## config.mk

```make
export PLATFORM = asap7
export DESIGN_NAME = beta_muldiv
export DESIGN_NICKNAME = d
export VERILOG_FILES = /design/src/rtl/beta_muldiv.sv
export SDC_FILE = /design/constraint.sdc
export NUM_CORES = 1
export LEC_CHECK = 0
export BUFFER_PORTS_ARGS = -buffer_cell BUFx2_ASAP7_75t_R
export CORE_MARGIN = 1.5
export CORE_UTILIZATION = 50
export CORNER = BC
export CTS_CLUSTER_DIAMETER = 25
export DETAILED_ROUTE_END_ITERATION = 8
export PLACE_DENSITY_LB_ADDON = 0.08
export RECOVER_POWER = 100
export SETUP_SLACK_MARGIN = 50.0
export SLEW_MARGIN = 5
export SYNTH_ARGS = -nofsm -noshare
export SYNTH_HDL_FRONTEND = slang
export SYNTH_SLANG_ARGS = --single-unit
```

## constraint.sdc

```tcl
# times in ps, capacitances in fF
create_clock -name clk -period 930 [get_ports clk]
set_input_delay 46.5 -clock clk [delete_from_list [all_inputs] [get_ports clk]]
set_output_delay 46.5 -clock clk [all_outputs]
set_load 5 [all_outputs]
```

## src/rtl/beta_muldiv.sv

```systemverilog
// Iterative multiply/divide unit for the Beta datapath: fixed WIDTH+3 cycle latency
// for every operation, shift-add multiply and restoring divide sharing one accumulator.
module beta_muldiv #(
  parameter int WIDTH = 32
) (
  input  logic             clk,
  input  logic             reset_n,
  input  logic             start,
  input  logic [1:0]       op,
  input  logic [WIDTH-1:0] a,
  input  logic [WIDTH-1:0] b,
  output logic             busy,
  output logic             done,
  output logic [WIDTH-1:0] result,
  output logic             dz
);

  localparam int CW = (WIDTH > 1) ? $clog2(WIDTH) : 1;
  localparam logic [CW-1:0] CNT_LAST = CW'(WIDTH - 1);

  localparam logic [1:0] OP_MUL  = 2'b00;
  localparam logic [1:0] OP_DIV  = 2'b01;
  localparam logic [1:0] OP_MOD  = 2'b10;
  localparam logic [1:0] OP_DIVU = 2'b11;

  typedef enum logic [2:0] {
    S_IDLE,
    S_PREP,
    S_RUN,
    S_FIX,
    S_DONE
  } state_t;

  function automatic logic [WIDTH-1:0] apply_sign(input logic [WIDTH-1:0] mag,
                                                  input logic             neg);
    apply_sign = neg ? (~mag + WIDTH'(1)) : mag;
  endfunction

  function automatic logic [WIDTH-1:0] magnitude(input logic signed [WIDTH-1:0] v);
    magnitude = apply_sign(v, v[WIDTH-1]);
  endfunction

  state_t           state_q, state_d;
  logic [CW-1:0]    cnt_q, cnt_d;
  logic [1:0]       op_q, op_d;
  logic [WIDTH-1:0] a_q, a_d;     // multiplicand, or dividend shifting into quotient
  logic [WIDTH-1:0] b_q, b_d;     // multiplier, or divisor magnitude
  logic [WIDTH-1:0] acc_q, acc_d; // product, or partial remainder
  logic             sa_q, sa_d;
  logic             neg_q, neg_d;
  logic [WIDTH-1:0] result_q, result_d;
  logic             dz_q, dz_d;

  logic [WIDTH:0]   rem_shift;
  logic             rem_ge;
  logic             is_signed_div;
  logic             div_by_zero;
  logic [WIDTH-1:0] quo_fix;
  logic [WIDTH-1:0] rem_fix;

  assign is_signed_div = (op_q == OP_DIV) || (op_q == OP_MOD);
  assign div_by_zero   = (op_q != OP_MUL) && (b_q == '0);

  // Next partial remainder brings down the next dividend bit, MSB first.
  assign rem_shift = {acc_q, a_q[WIDTH-1]};
  assign rem_ge    = rem_shift >= {1'b0, b_q};

  // A zero divisor naturally yields all-ones quotient magnitude; the override keeps
  // it all-ones even when the operand signs would otherwise negate it.
  assign quo_fix = div_by_zero ? '1 : apply_sign(a_q, neg_q);
  assign rem_fix = apply_sign(acc_q, sa_q);

  always_comb begin
    state_d  = state_q;
    cnt_d    = cnt_q;
    op_d     = op_q;
    a_d      = a_q;
    b_d      = b_q;
    acc_d    = acc_q;
    sa_d     = sa_q;
    neg_d    = neg_q;
    result_d = result_q;
    dz_d     = dz_q;

    case (state_q)
      S_IDLE: begin
        if (start) begin
          op_d    = op;
          a_d     = a;
          b_d     = b;
          state_d = S_PREP;
        end
      end

      S_PREP: begin
        if (is_signed_div) begin
          a_d   = magnitude(a_q);
          b_d   = magnitude(b_q);
          sa_d  = a_q[WIDTH-1];
          neg_d = a_q[WIDTH-1] ^ b_q[WIDTH-1];
        end else begin
          sa_d  = 1'b0;
          neg_d = 1'b0;
        end
        acc_d   = '0;
        cnt_d   = '0;
        state_d = S_RUN;
      end

      S_RUN: begin
        if (op_q == OP_MUL) begin
          if (b_q[0]) begin
            acc_d = acc_q + a_q;
          end
          a_d = {a_q[WIDTH-2:0], 1'b0};
          b_d = {1'b0, b_q[WIDTH-1:1]};
        end else if (rem_ge) begin
          // True difference is below the divisor, so WIDTH bits hold it exactly.
          acc_d = rem_shift[WIDTH-1:0] - b_q;
          a_d   = {a_q[WIDTH-2:0], 1'b1};
        end else begin
          acc_d = rem_shift[WIDTH-1:0];
          a_d   = {a_q[WIDTH-2:0], 1'b0};
        end
        cnt_d = cnt_q + CW'(1);
        if (cnt_q == CNT_LAST) begin
          state_d = S_FIX;
        end
      end

      S_FIX: begin
        case (op_q)
          OP_MUL:  result_d = acc_q;
          OP_MOD:  result_d = rem_fix;
          default: result_d = quo_fix;
        endcase
        dz_d    = div_by_zero;
        state_d = S_DONE;
      end

      S_DONE: begin
        state_d = S_IDLE;
      end

      default: begin
        state_d = S_IDLE;
      end
    endcase
  end

  always_ff @(posedge clk) begin
    op_q  <= op_d;
    a_q   <= a_d;
    b_q   <= b_d;
    acc_q <= acc_d;
    sa_q  <= sa_d;
    neg_q <= neg_d;
    if (!reset_n) begin
      state_q  <= S_IDLE;
      cnt_q    <= '0;
      result_q <= '0;
      dz_q     <= 1'b0;
    end else begin
      state_q  <= state_d;
      cnt_q    <= cnt_d;
      result_q <= result_d;
      dz_q     <= dz_d;
    end
  end

  assign busy   = (state_q != S_IDLE);
  assign done   = (state_q == S_DONE);
  assign result = result_q;
  assign dz     = dz_q;

endmodule

```

==> results of run 1 <==
cell families after synthesis:
group | Yosys count
xor+xnor | 199
buf+inv | 335
compound gates | 568
flops | 141
simple gates | 474
fa+ha+maj | 47
through the flow:
step	hold slack (ps)	utilization [%]	power, mW
5_1_grt	2.98	52.0	2.93
4_1_cts	3.11	52.1	2.82
3_3_place_gp	38.0	50.6	2.55
3_5_place_dp	38.3	50.6	2.55
2_1_floorplan	36.0	-	2.42
6_report	7.62	52.0	2.84
where the power goes:
group	switching [mW]	internal [mW]
Clock	0.100	0.173
Sequential	0.263	0.388
Combinational	0.848	1.06
cell usage after synthesis (2+ instances only):
library cell	instances	area, um2
AND2x2	106	9.27
AO21x1	163	14.3
AO32x1	26	3.03
AOI211x1	5	0.875
OA31x2	3	0.656
AND5x1	13	1.52
AO222x2	9	1.57
OA222x2	24	4.20
NAND3x1	6	0.962
OR2x2	42	3.67
NAND2x1	82	7.17
OAI22x1	28	4.08
AO221x1	54	7.87
FAx1	2	0.408
BUFx3	19	1.66
OA21x2	107	10.9
BUFx6f	4	0.583
AOI22x1	9	1.31
OR3x1	51	4.46
AOI21x1	39	4.55
AND4x1	28	2.86
NOR2x1	51	4.46
OAI21x1	21	2.45
AND3x1	73	6.39
BUFx2	145	10.6
XOR2x2	33	5.29
DFFHQNx1	141	41.1
AND5x2	5	1.46
MAJx2	45	5.90
OR4x1	7	0.714
AOI221x1	2	0.408
AND4x2	4	0.467
NOR2x2	3	0.437
INVx1	166	7.26
OA22x2	7	1.02
OA211x2	51	5.95
AO22x1	19	2.49
XNOR2x2	161	25.8
XNOR2x1	5	0.875
worst max-delay path, stage by stage (launching register included):
cell and delay (ps):
DFFHQNx1 95, OA211x2 62, AOI221x1 19, AO221x1 38, NAND3x1 15, AND4x1 18, OAI21x1 88, AND2x2 33
XNOR2x2 25, OA211x2 22, AO21x1 16
registers in the layout, summed over array words and instances (netlist names):
name	flops
acc_q	32
neg_q	1
state_q	3
sa_q	1
dz	1
b_q	32
op_q	2
result	32
cnt_q	5
a_q	32
cell usage in the layout (no fill, tap or decap), types with 21 or more instances in the layout:
cell type | Yosys | routed
NAND2x1 | 82 | 82
AND2x2 | 106 | 106
OR3x1 | 51 | 51
OR2x2 | 42 | 42
XOR2x2 | 33 | 33
AO221x1 | 54 | 54
BUFx2 | 145 | 114
AND4x1 | 28 | 29
AOI21x1 | 39 | 39
OA222x2 | 24 | 24
OA211x2 | 51 | 51
OAI22x1 | 28 | 28
AO21x1 | 163 | 163
AND3x1 | 73 | 73
NOR2x1 | 51 | 52
OA21x2 | 107 | 107
XNOR2x2 | 161 | 161
OAI21x1 | 21 | 21
INVx1 | 166 | 166
DFFHQNx1 | 141 | 141
MAJx2 | 45 | 45
AO32x1 | 26 | 26
worst paths after layout:
kind / startpoint / to / slack [ps] / cells past startpoint
hold / removal: op[1] / op_q[1]$_DFFE_PP_ / 8 / 3
setup reg to reg: a_q[31]$_DFFE_PP_ / acc_q[0]$_SDFFCE_PN0P_ / 484 / 10
setup / recovery: a_q[31]$_DFFE_PP_ / acc_q[0]$_SDFFCE_PN0P_ / 484 / 10
hold reg to reg: sa_q$_SDFFCE_PN0P_ / sa_q$_SDFFCE_PN0P_ / 39 / 1
final cells by class:
type	count	area share, %
multi-input combinational	1288	68.8
sequential	141	19.1
timing repair buffer	113	3.85
inverter	166	3.38
clock buffer	26	2.60
tap	150	2.03
clock inverter	6	0.203
metal layers:
metal / vias up / global-route usage (%)
M7: - / 0
M6: 0 / 0
M4: 84 / 2.51
M5: 0 / 1.89
M1: 6145 / -
M2: 9179 / 28.4
M3: 990 / 21.6
what timing repair did:
| action | CTS | global route |
|---|---|---|
| setup buffers | 0 | 0 |
| endpoints found under the hold margin | 4 | 0 |
| hold buffers | 4 | 0 |
| resized for setup | 0 | 0 |
| setup endpoints to repair | 0 | 0 |
==> results.txt, run 1 <==
Status: finished clean
Crit end category: register
Dpl ws: 485 ps
Area grow syn2layout: 2.54%
Largest family of logic cells by synthesized area: compound AO/OA/AOI/OAI gates
Non-filler cells, final: 1,890
Relative slew slack: 36.8%
Worst-path fanout max: 38
Async S/R FF share, synth: 0%
Leak: 151 nW
Worst-skew pair later-pin latency: 65 ps
Layout fillers: 2,292
Setup tns final: 0 ps
Vias per cell: 8.68
Pwr dens: 13,200 nW/um2
Hold Crit Class: in -> reg
1st-iter DRT viols: 379
Wire length on M4: 500 um
Die extent in x: 23.5 um
Final Worst Setup Slack: 484 ps
Yosys reg bits: 141
Type of the worst setup path: reg -> reg
Number of max-cap violations: 0
YS warnings: 1
Total wire length: 5310 um
Core footprint: 413 um2
Final setup viols: 0
H-tree Lvls: 4
Remaining global-route overflow: 0
Share of layout cells above drive strength 1: 42.8%
Worst Setup Start Kind: register
CTS tree: built
Starting Density: 50.7%
DP HPWL: 3950 um
Sequential Area: 41.1 um2
Hold Vio Cnt, Final: 0
Clock Pin Slew Worst Setup and Hold Paths: 13 ps
Antenna Nets Post-Route: 0
Post-synthesis xor/xnor area fraction: 15.3%
Mapped Cells: 1,764
Final Skew: 4.66 ps
Global-route wire length before repair: 7940 um
Data arrival, critical path: 506 ps
Sequential share of the synthesized area: 19.6%
Nets: 1,798
Ports: 104
Pin count of the biggest net entering global routing: 50
Adder-Cell Fraction of Synth Area: 3.01%
PortBufs: 103
Yosys cell types: 44
Crit path time final: 446 ps
Synth Cell Area: 210 um2
Fmax: 2.24 GHz
Post-DP Area: 209 um2
Slew @ Worst Pin: 202 ps
CTS Buf Count: 17
M3 wire len: 2500 um
Multi-input logic area: 148 um2
Root Driver: BUFx4
# DRC: 0
Tot GR Track Use: 11.2%
Wl on M2: 2230 um
Sink Count: 141
Antenna Cells: 0
CTS max path bufs: 2
Chip Height: 23.5 um
VDD IR max: 3.41 mV
DR vias: 16,400
Syn avg cell area: 0.119 um2
DRT Pass-1 Iters: 6
Placed insts: 1,854
Syn_nets: 1,835
Die area: 551 um2
Required time of the critical path: 990 ps
Fin crit share: 48.0%
Site Rows: 75
Simple-Gate Fraction of Synth Area: 21.1%
Slew Viols, Final: 0
RSZ-0062 raised after global routing: false
Finished Cell Area: 215 um2
Top_reg_cell synth: DFFHQNx1
Vias in the first global route: 14,100
Per-cell routed wire length: 2.81 um
Top Layer Used: M5
Compound-gate portion of the synthesized area: 31.4%
Placer Congestion: 0.616
No activity file was read; power rests on OpenSTA's default activity.
==> run 2: changes to the inputs <==
==> constraint.sdc (replaced) <==
# times in ps, capacitances in fF
create_clock -name clk -period 450 [get_ports clk]
set_input_delay 22.5 -clock clk [delete_from_list [all_inputs] [get_ports clk]]
set_output_delay 22.5 -clock clk [all_outputs]
set_load 5 [all_outputs]
==> run 2 against run 1 <==
- fmax grew 8.9%
- register-to-register slack worse by 440 ps
- wire length grew 2.4%
- via count up 3.8%
- flip-flop and latch count stayed put
- core utilization up 2.6 points
- sequential share of layout area decreased by 0.92 points
- critical path depth stayed put
- largest power group unchanged
==> results.txt, run 2 (synthesized netlist as in run 1, its figures left out) <==
Clock Pin Slew Worst Setup and Hold Paths: 13 ps (about the same)
DP HPWL: 4090 um (was 3950 um)
Clock power frac: 9.3% (was 9.6%)
Required time of the critical path: 504 ps (was 990 ps)
Commonest non-fill, non-tap cell in the layout: BUFx2 (was INVx1)
Total wire length: 5440 um (was 5310 um)
Root Driver: BUFx4 (unchanged)
CP max stage cell: DFFHQNx1 (unchanged)
Starting Density: 50.7% (unchanged)
CTS max path bufs: 2 (unchanged)
Crit path time final: 410 ps (was 446 ps)
Nets: 1,950 (was 1,798)
Critical Path, Cell by Cell: AND3x1, AND5x1, AND4x1, AND5x1, AND5x1, AND5x1, NOR2x1, AO221x1, OA21x2, NOR2x2 (was OA211x2, AOI221x1, AO221x1, NAND3x1, AND4x1, OAI21x1, AND2x2, XNOR2x2, OA211x2, AO21x1)
Share of layout cells above drive strength 1: 47.4% (was 42.8%)
Die extent in x: 23.5 um (unchanged)
R2R Path Start: b_q[0]$_DFFE_PP_ (was a_q[31]$_DFFE_PP_)
Pwr dens: 26,000 nW/um2 (was 13,200 nW/um2)
Sequential Power Share: 22.0% (was 22.9%)
RSZ-0062 raised after global routing: false (unchanged)
Relative slew slack: 42.0% (was 36.8%)
Vias per cell: 8.33 (was 8.68)
Pin count of the biggest net entering global routing: 50 (unchanged)
Combinational share of power: 68.7% (was 67.4%)
Per-cell routed wire length: 2.66 um (was 2.81 um)
Switching power total: 2.53 mW (was 1.21 mW)
Fmax: 2.44 GHz (was 2.24 GHz)
PortBufs: 103 (unchanged)
Crit end category: register (unchanged)
Ports: 104 (unchanged)
Sink Count: 141 (unchanged)
Final core occ: 54.6% (was 52.0%)
Worst Min Path Start: b[16] (was op[1])
Area grow syn2layout: 7.69% (was 2.54%)
VDD IR max: 6.21 mV (was 3.41 mV)
Placed insts: 1,874 (was 1,854)
Tot GR Track Use: 11.6% (was 11.2%)
Site Rows: 75 (unchanged)
Internal reg-to-reg setup slack: 40 ps (was 484 ps)
Max stage delay on crit path: 54 ps (was 95 ps)
Most frequent cells in the layout: BUFx2, INVx1, AO21x1, XNOR2x2, DFFHQNx1 (was INVx1, AO21x1, XNOR2x2, DFFHQNx1, BUFx2)
Data arrival, critical path: 464 ps (was 506 ps)
CTS Buf Count: 17 (unchanged)
CTS tree: built (unchanged)
Type of the worst setup path: reg -> reg (unchanged)
H-tree Lvls: 4 (unchanged)
Post-CTS sizing: 0 (unchanged)
Status: finished clean (unchanged)
Worst-skew pair later-pin latency: 68 ps (was 65 ps)
Setup tns final: 0 ps (unchanged)
Final Skew: 4.88 ps (was 4.66 ps)
# DRC: 0 (unchanged)
Hold Crit Class: in -> reg (unchanged)
Hold Path Cell Cnt: 6 (was 3)
Slew Viols, Final: 0 (unchanged)
CP dominant cell by count: AND5x1 (was OA211x2)
Reg2reg end: result[31]$_SDFFE_PN0P_ (was acc_q[0]$_SDFFCE_PN0P_)
Register-to-Register Path Depth: 10 (unchanged)
Worst-path fanout max: 15 (was 38)
Internal power: 3.34 mW (was 1.62 mW)
Worst Setup Start Kind: register (unchanged)
Vias in the first global route: 14,900 (was 14,100)
DR vias: 17,000 (was 16,400)
CP Depth: 10 (unchanged)
Antenna Nets Post-Route: 0 (unchanged)
Number of max-cap violations: 0 (unchanged)
Final setup viols: 0 (unchanged)
Placer Congestion: 0.620 (was 0.616)
Core footprint: 413 um2 (unchanged)
Post-CTS setup buffers: 0 (unchanged)
Remaining global-route overflow: 0 (unchanged)
Worst Path Buf+Inv: 0 (unchanged)
1st-iter DRT viols: 440 (was 379)
DRT Pass-1 Iters: 5 (was 6)
Slew @ Worst Pin: 185 ps (was 202 ps)
Non-filler cells, final: 2,042 (was 1,890)
Fin crit share: 91.0% (was 48.0%)
Antenna Cells: 0 (unchanged)
Sw Ratio: 43.1% (was 42.7%)
Chip Height: 23.5 um (unchanged)
Global-route wire length before repair: 8230 um (was 7940 um)
Leak: 158 nW (was 151 nW)
Worst hold endpoint: b_q[16]$_DFFE_PP_ (was op_q[1]$_DFFE_PP_)
CP top delay family: simple AND/OR/NAND/NOR gates (was compound AO/OA/AOI/OAI gates)
Die area: 551 um2 (unchanged)
Hold Vio Cnt, Final: 0 (unchanged)
[run 2: cell count changes in the layout (fill, tap and decap cells not counted), moves of 2 or more]
cell and change:
BUFx2 +137, INVx6 +2, BUFx4f +2, INVx3 -4
BUFx3 +13, INVx5 +4
[run 2: cell type report]
type	instances	area (um2)
Fill cell	2317	188
Sequential cell	141	41.1
Multi-Input combinational cell	1288	148
Tap cell	150	4.37
Clock inverter	8	0.787
Inverter	166	7.26
Timing Repair Buffer	265	19.5
Clock buffer	24	5.02
[run 2: timing repair]
| action | CTS | global route |
|---|---|---|
| hold buffers | 135 | 1 |
| hold endpoints to repair | 75 | 1 |
| setup endpoints to repair | 0 | 0 |
[run 2: how the worst max path moves through the flow]
stage                                start                 endpoint
CTS                 acc_q[1]$_SDFFCE_PN0P_  acc_q[30]$_SDFFCE_PN0P_
global placement    acc_q[3]$_SDFFCE_PN0P_  acc_q[23]$_SDFFCE_PN0P_
finish                    b_q[0]$_DFFE_PP_  result[31]$_SDFFE_PN0P_
floorplan                a_q[31]$_DFFE_PP_  acc_q[22]$_SDFFCE_PN0P_
global route              b_q[0]$_DFFE_PP_  result[31]$_SDFFE_PN0P_
detailed placement  acc_q[2]$_SDFFCE_PN0P_  acc_q[23]$_SDFFCE_PN0P_
[run 2: power by group through the flow]
stage | logic [mW] | clock network (mW) | registers [mW]
2_1_floorplan | 4.10 | 0 | 0.902
5_1_grt | 4.19 | 0.570 | 1.31
6_report | 4.04 | 0.547 | 1.29
4_1_cts | 4.04 | 0.553 | 1.29
3_5_place_dp | 3.99 | 0 | 1.30
3_3_place_gp | 3.99 | 0 | 1.30
[run 2: worst register-to-register path: stages (launching register included)]
cell      delay [ps]
DFFHQNx1          54
AND3x1            34
AND5x1            37
AND4x1            32
AND5x1            32
AND5x1            32
AND5x1            52
NOR2x1            60
AO221x1           39
OA21x2            17
NOR2x2             7
[run 2: routing by layer]
layer	part of all wire, %	wire length, um	GRT usage (%)
M5	2.3	123	2.77
M6	0	0	0
M7	0	0	0
M2	42	2270	28.7
M3	47	2550	22.4
M4	9.1	495	2.78
[run 2: through the flow]
step / total power, mW / instance area (um2) / hold WS, ps / worst slack [ps]
floorplan: 5.00 / 210 / 26.1 / 103
global placement: 5.29 / 211 / 38.2 / 76.4
detailed placement: 5.29 / 211 / 38.1 / 72.6
CTS: 5.87 / 227 / 0.261 / 69.3
global route: 6.07 / 226 / 0.0313 / 29.6
finish: 5.88 / 226 / 5.87 / 40.3
==> run 3: changes to the inputs <==
--- a/config.mk
+++ b/config.mk
@@ -9,6 +9,7 @@
 export CORE_MARGIN = 1.5
 export CORE_UTILIZATION = 50
 export CORNER = BC
+export CTS_BUF_LIST = BUFx16f_ASAP7_75t_R
 export CTS_CLUSTER_DIAMETER = 25
 export DETAILED_ROUTE_END_ITERATION = 8
 export PLACE_DENSITY_LB_ADDON = 0.08
==> run 3 against run 2 <==
- clock power increased by 19%
- via count decreased by 1.8%
- wire length decreased by 0.64%
- sequential power about the same
- clock skew increased by 14 ps
- hold slack got worse by 3.9 ps
- sequential share of layout area increased by 0.33 points
- combinational power about the same
- global-route usage decreased by 0.098 points
- setup slack improved by 9.0 ps
- first-iteration DRC count increased by 23%
- largest power group unchanged
==> results.txt, run 3 (synthesized netlist as in run 1, its figures left out) <==
Tot GR Track Use: 11.5% (was 11.6%)
Critical Path, Cell by Cell: AND3x1, AND5x1, AND4x1, AND5x1, AND5x1, AND5x1, NOR2x2, AO221x1, OA21x2, NOR2x2 (was AND3x1, AND5x1, AND4x1, AND5x1, AND5x1, AND5x1, NOR2x1, AO221x1, OA21x2, NOR2x2)
Slew @ Worst Pin: 182 ps (was 185 ps)
CP top delay family: simple AND/OR/NAND/NOR gates (unchanged)
Total wire length: 5400 um (was 5440 um)
Nets: 1,873 (was 1,950)
Data arrival, critical path: 436 ps (was 464 ps)
H-tree Lvls: 4 (unchanged)
Number of max-cap violations: 0 (unchanged)
Tot Pwr: 5.97 mW (was 5.88 mW)
Placed insts: 1,874 (unchanged)
R2R Path Start: b_q[0]$_DFFE_PP_ (unchanged)
Final Skew: 18.6 ps (was 4.88 ps)
Pwr dens: 26,900 nW/um2 (was 26,000 nW/um2)
Sink Count: 141 (unchanged)
# DRC: 0 (unchanged)
Core footprint: 413 um2 (unchanged)
Crit path time final: 401 ps (was 410 ps)
Worst Path Buf+Inv: 0 (unchanged)
Worst Setup Start Kind: register (unchanged)
Vias per cell: 8.50 (was 8.33)
Non-filler cells, final: 1,965 (was 2,042)
VDD IR max: 7.15 mV (was 6.21 mV)
Starting Density: 50.7% (unchanged)
Reg2reg end: result[31]$_SDFFE_PN0P_ (unchanged)
CP max stage cell: AND5x1 (was DFFHQNx1)
Final Worst Setup Slack: 49.3 ps (was 40.3 ps)
Crit end category: register (unchanged)
Worst-skew pair later-pin latency: 62 ps (was 68 ps)
Fmax: 2.50 GHz (was 2.44 GHz)
PortBufs: 103 (unchanged)
CTS tree: built (unchanged)
Dpl ws: 72.6 ps (unchanged)
Area grow syn2layout: 5.77% (was 7.69%)
Root Driver: BUFx16f (was BUFx4)
DRT Pass-1 Iters: 6 (was 5)
Global-route wire length before repair: 8130 um (was 8230 um)
Status: finished clean (unchanged)
Die extent in x: 23.5 um (unchanged)
Hold Crit Class: in -> reg (unchanged)
Chip Height: 23.5 um (unchanged)
Antenna Cells: 0 (unchanged)
Site Rows: 75 (unchanged)
Relative slew slack: 43.2% (was 42.0%)
Fin crit share: 89.0% (was 91.0%)
Final setup viols: 0 (unchanged)
Internal reg-to-reg setup slack: 49 ps (was 40 ps)
Post-CTS setup buffers: 0 (unchanged)
Setup tns final: 0 ps (unchanged)
Share of layout cells above drive strength 1: 45.2% (was 47.4%)
Max stage delay on crit path: 54 ps (about the same)
Per-cell routed wire length: 2.75 um (was 2.66 um)
RSZ-0062 raised after global routing: false (unchanged)
DR vias: 16,700 (was 17,000)
Required time of the critical path: 485 ps (was 504 ps)
CTS Buf Count: 17 (unchanged)
CP dominant cell by count: AND5x1 (unchanged)
1st-iter DRT viols: 539 (was 440)
Die area: 551 um2 (unchanged)
Placer Congestion: 0.620 (unchanged)
Worst-path fanout max: 15 (unchanged)
Vias in the first global route: 14,600 (was 14,900)
WHS: 1.98 ps (was 5.87 ps)
Antenna Nets Post-Route: 0 (unchanged)
Commonest non-fill, non-tap cell in the layout: BUFx2 (unchanged)
Most frequent cells in the layout: BUFx2, INVx1, AO21x1, XNOR2x2, DFFHQNx1 (unchanged)
Worst hold endpoint: b_q[26]$_DFFE_PP_ (was b_q[16]$_DFFE_PP_)
Type of the worst setup path: reg -> reg (unchanged)
Clock Pin Slew Worst Setup and Hold Paths: 10 ps (was 13 ps)
Ports: 104 (unchanged)
Hold Path Cell Cnt: 5 (was 6)
Worst Min Path Start: b[26] (was b[16])
Remaining global-route overflow: 0 (unchanged)
Register-to-Register Path Depth: 10 (unchanged)
CTS max path bufs: 2 (unchanged)
Leak: 156 nW (was 158 nW)
Slew Viols, Final: 0 (unchanged)
DP HPWL: 4090 um (unchanged)
Pin count of the biggest net entering global routing: 50 (unchanged)
Hold Vio Cnt, Final: 0 (unchanged)
==> run 3: cell count changes in the layout (fill, tap and decap cells not counted), moves of 2 or more <==
cell,delta
BUFx10,-16
BUFx12,-2
BUFx16f,+19
BUFx2,-78
BUFx24,-2
BUFx4f,-2
INVx2,+4
==> run 3: layout make-up <==
| class | instances | area (um2) |
|---|---|---|
| repair buffers | 188 | 13.9 |
| multi-input cells | 1288 | 148 |
| flip-flops and latches | 141 | 41.1 |
| clock buffers | 19 | 6.09 |
| well taps | 150 | 4.37 |
| inverters | 166 | 7.26 |
| clock inverters | 13 | 1.06 |
| fillers | 2289 | 192 |
==> run 3: worst min-delay path, stage by stage <==
cell and delay [ps]:
BUFx2 10, BUFx2 12, INVx1 5, OA222x2 18, OAI22x1 6
==> run 3: worst max path at each step <==
stage	from	end	slack [ps]	cells past startpoint
floorplan	a_q[31]$_DFFE_PP_	acc_q[22]$_SDFFCE_PN0P_	103	14
global placement	acc_q[3]$_SDFFCE_PN0P_	acc_q[23]$_SDFFCE_PN0P_	76	12
detailed placement	acc_q[2]$_SDFFCE_PN0P_	acc_q[23]$_SDFFCE_PN0P_	73	12
CTS	acc_q[1]$_SDFFCE_PN0P_	acc_q[30]$_SDFFCE_PN0P_	74	13
global route	b_q[0]$_DFFE_PP_	result[31]$_SDFFE_PN0P_	43	10
finish	b_q[0]$_DFFE_PP_	result[31]$_SDFFE_PN0P_	49	10
==> run 3: stage by stage <==
| stage | area, um2 | util (%) |
|---|---|---|
| floorplan | 210 | - |
| global placement | 211 | 51.0 |
| detailed placement | 211 | 51.0 |
| CTS | 222 | 53.8 |
| global route | 222 | 53.7 |
| finish | 222 | 53.7 |
==> run 3: metal layers <==
layer / track usage (%) / up-vias / routed length, um
M7: 0 / - / 0
M6: 0 / 0 / 0
M5: 3.00 / 0 / 125
M4: 2.82 / 89 / 524
M3: 22.0 / 1089 / 2510
M2: 28.5 / 9238 / 2240
M1: - / 6296 / -
==> run 3: timing repair <==
item / in CTS / in global routing
hold buffers: 57 / 2
resized for setup: 0 / 0
hold endpoints to repair: 54 / 2
setup endpoints to repair: 0 / 0
==> run 3: power by group <==
part | switching (mW) | total (mW) | leakage, nW | internal (mW)
registers | 0.490 | 1.29 | 22.6 | 0.804
clock network | 0.248 | 0.653 | 6.96 | 0.405
logic | 1.82 | 4.02 | 127 | 2.20
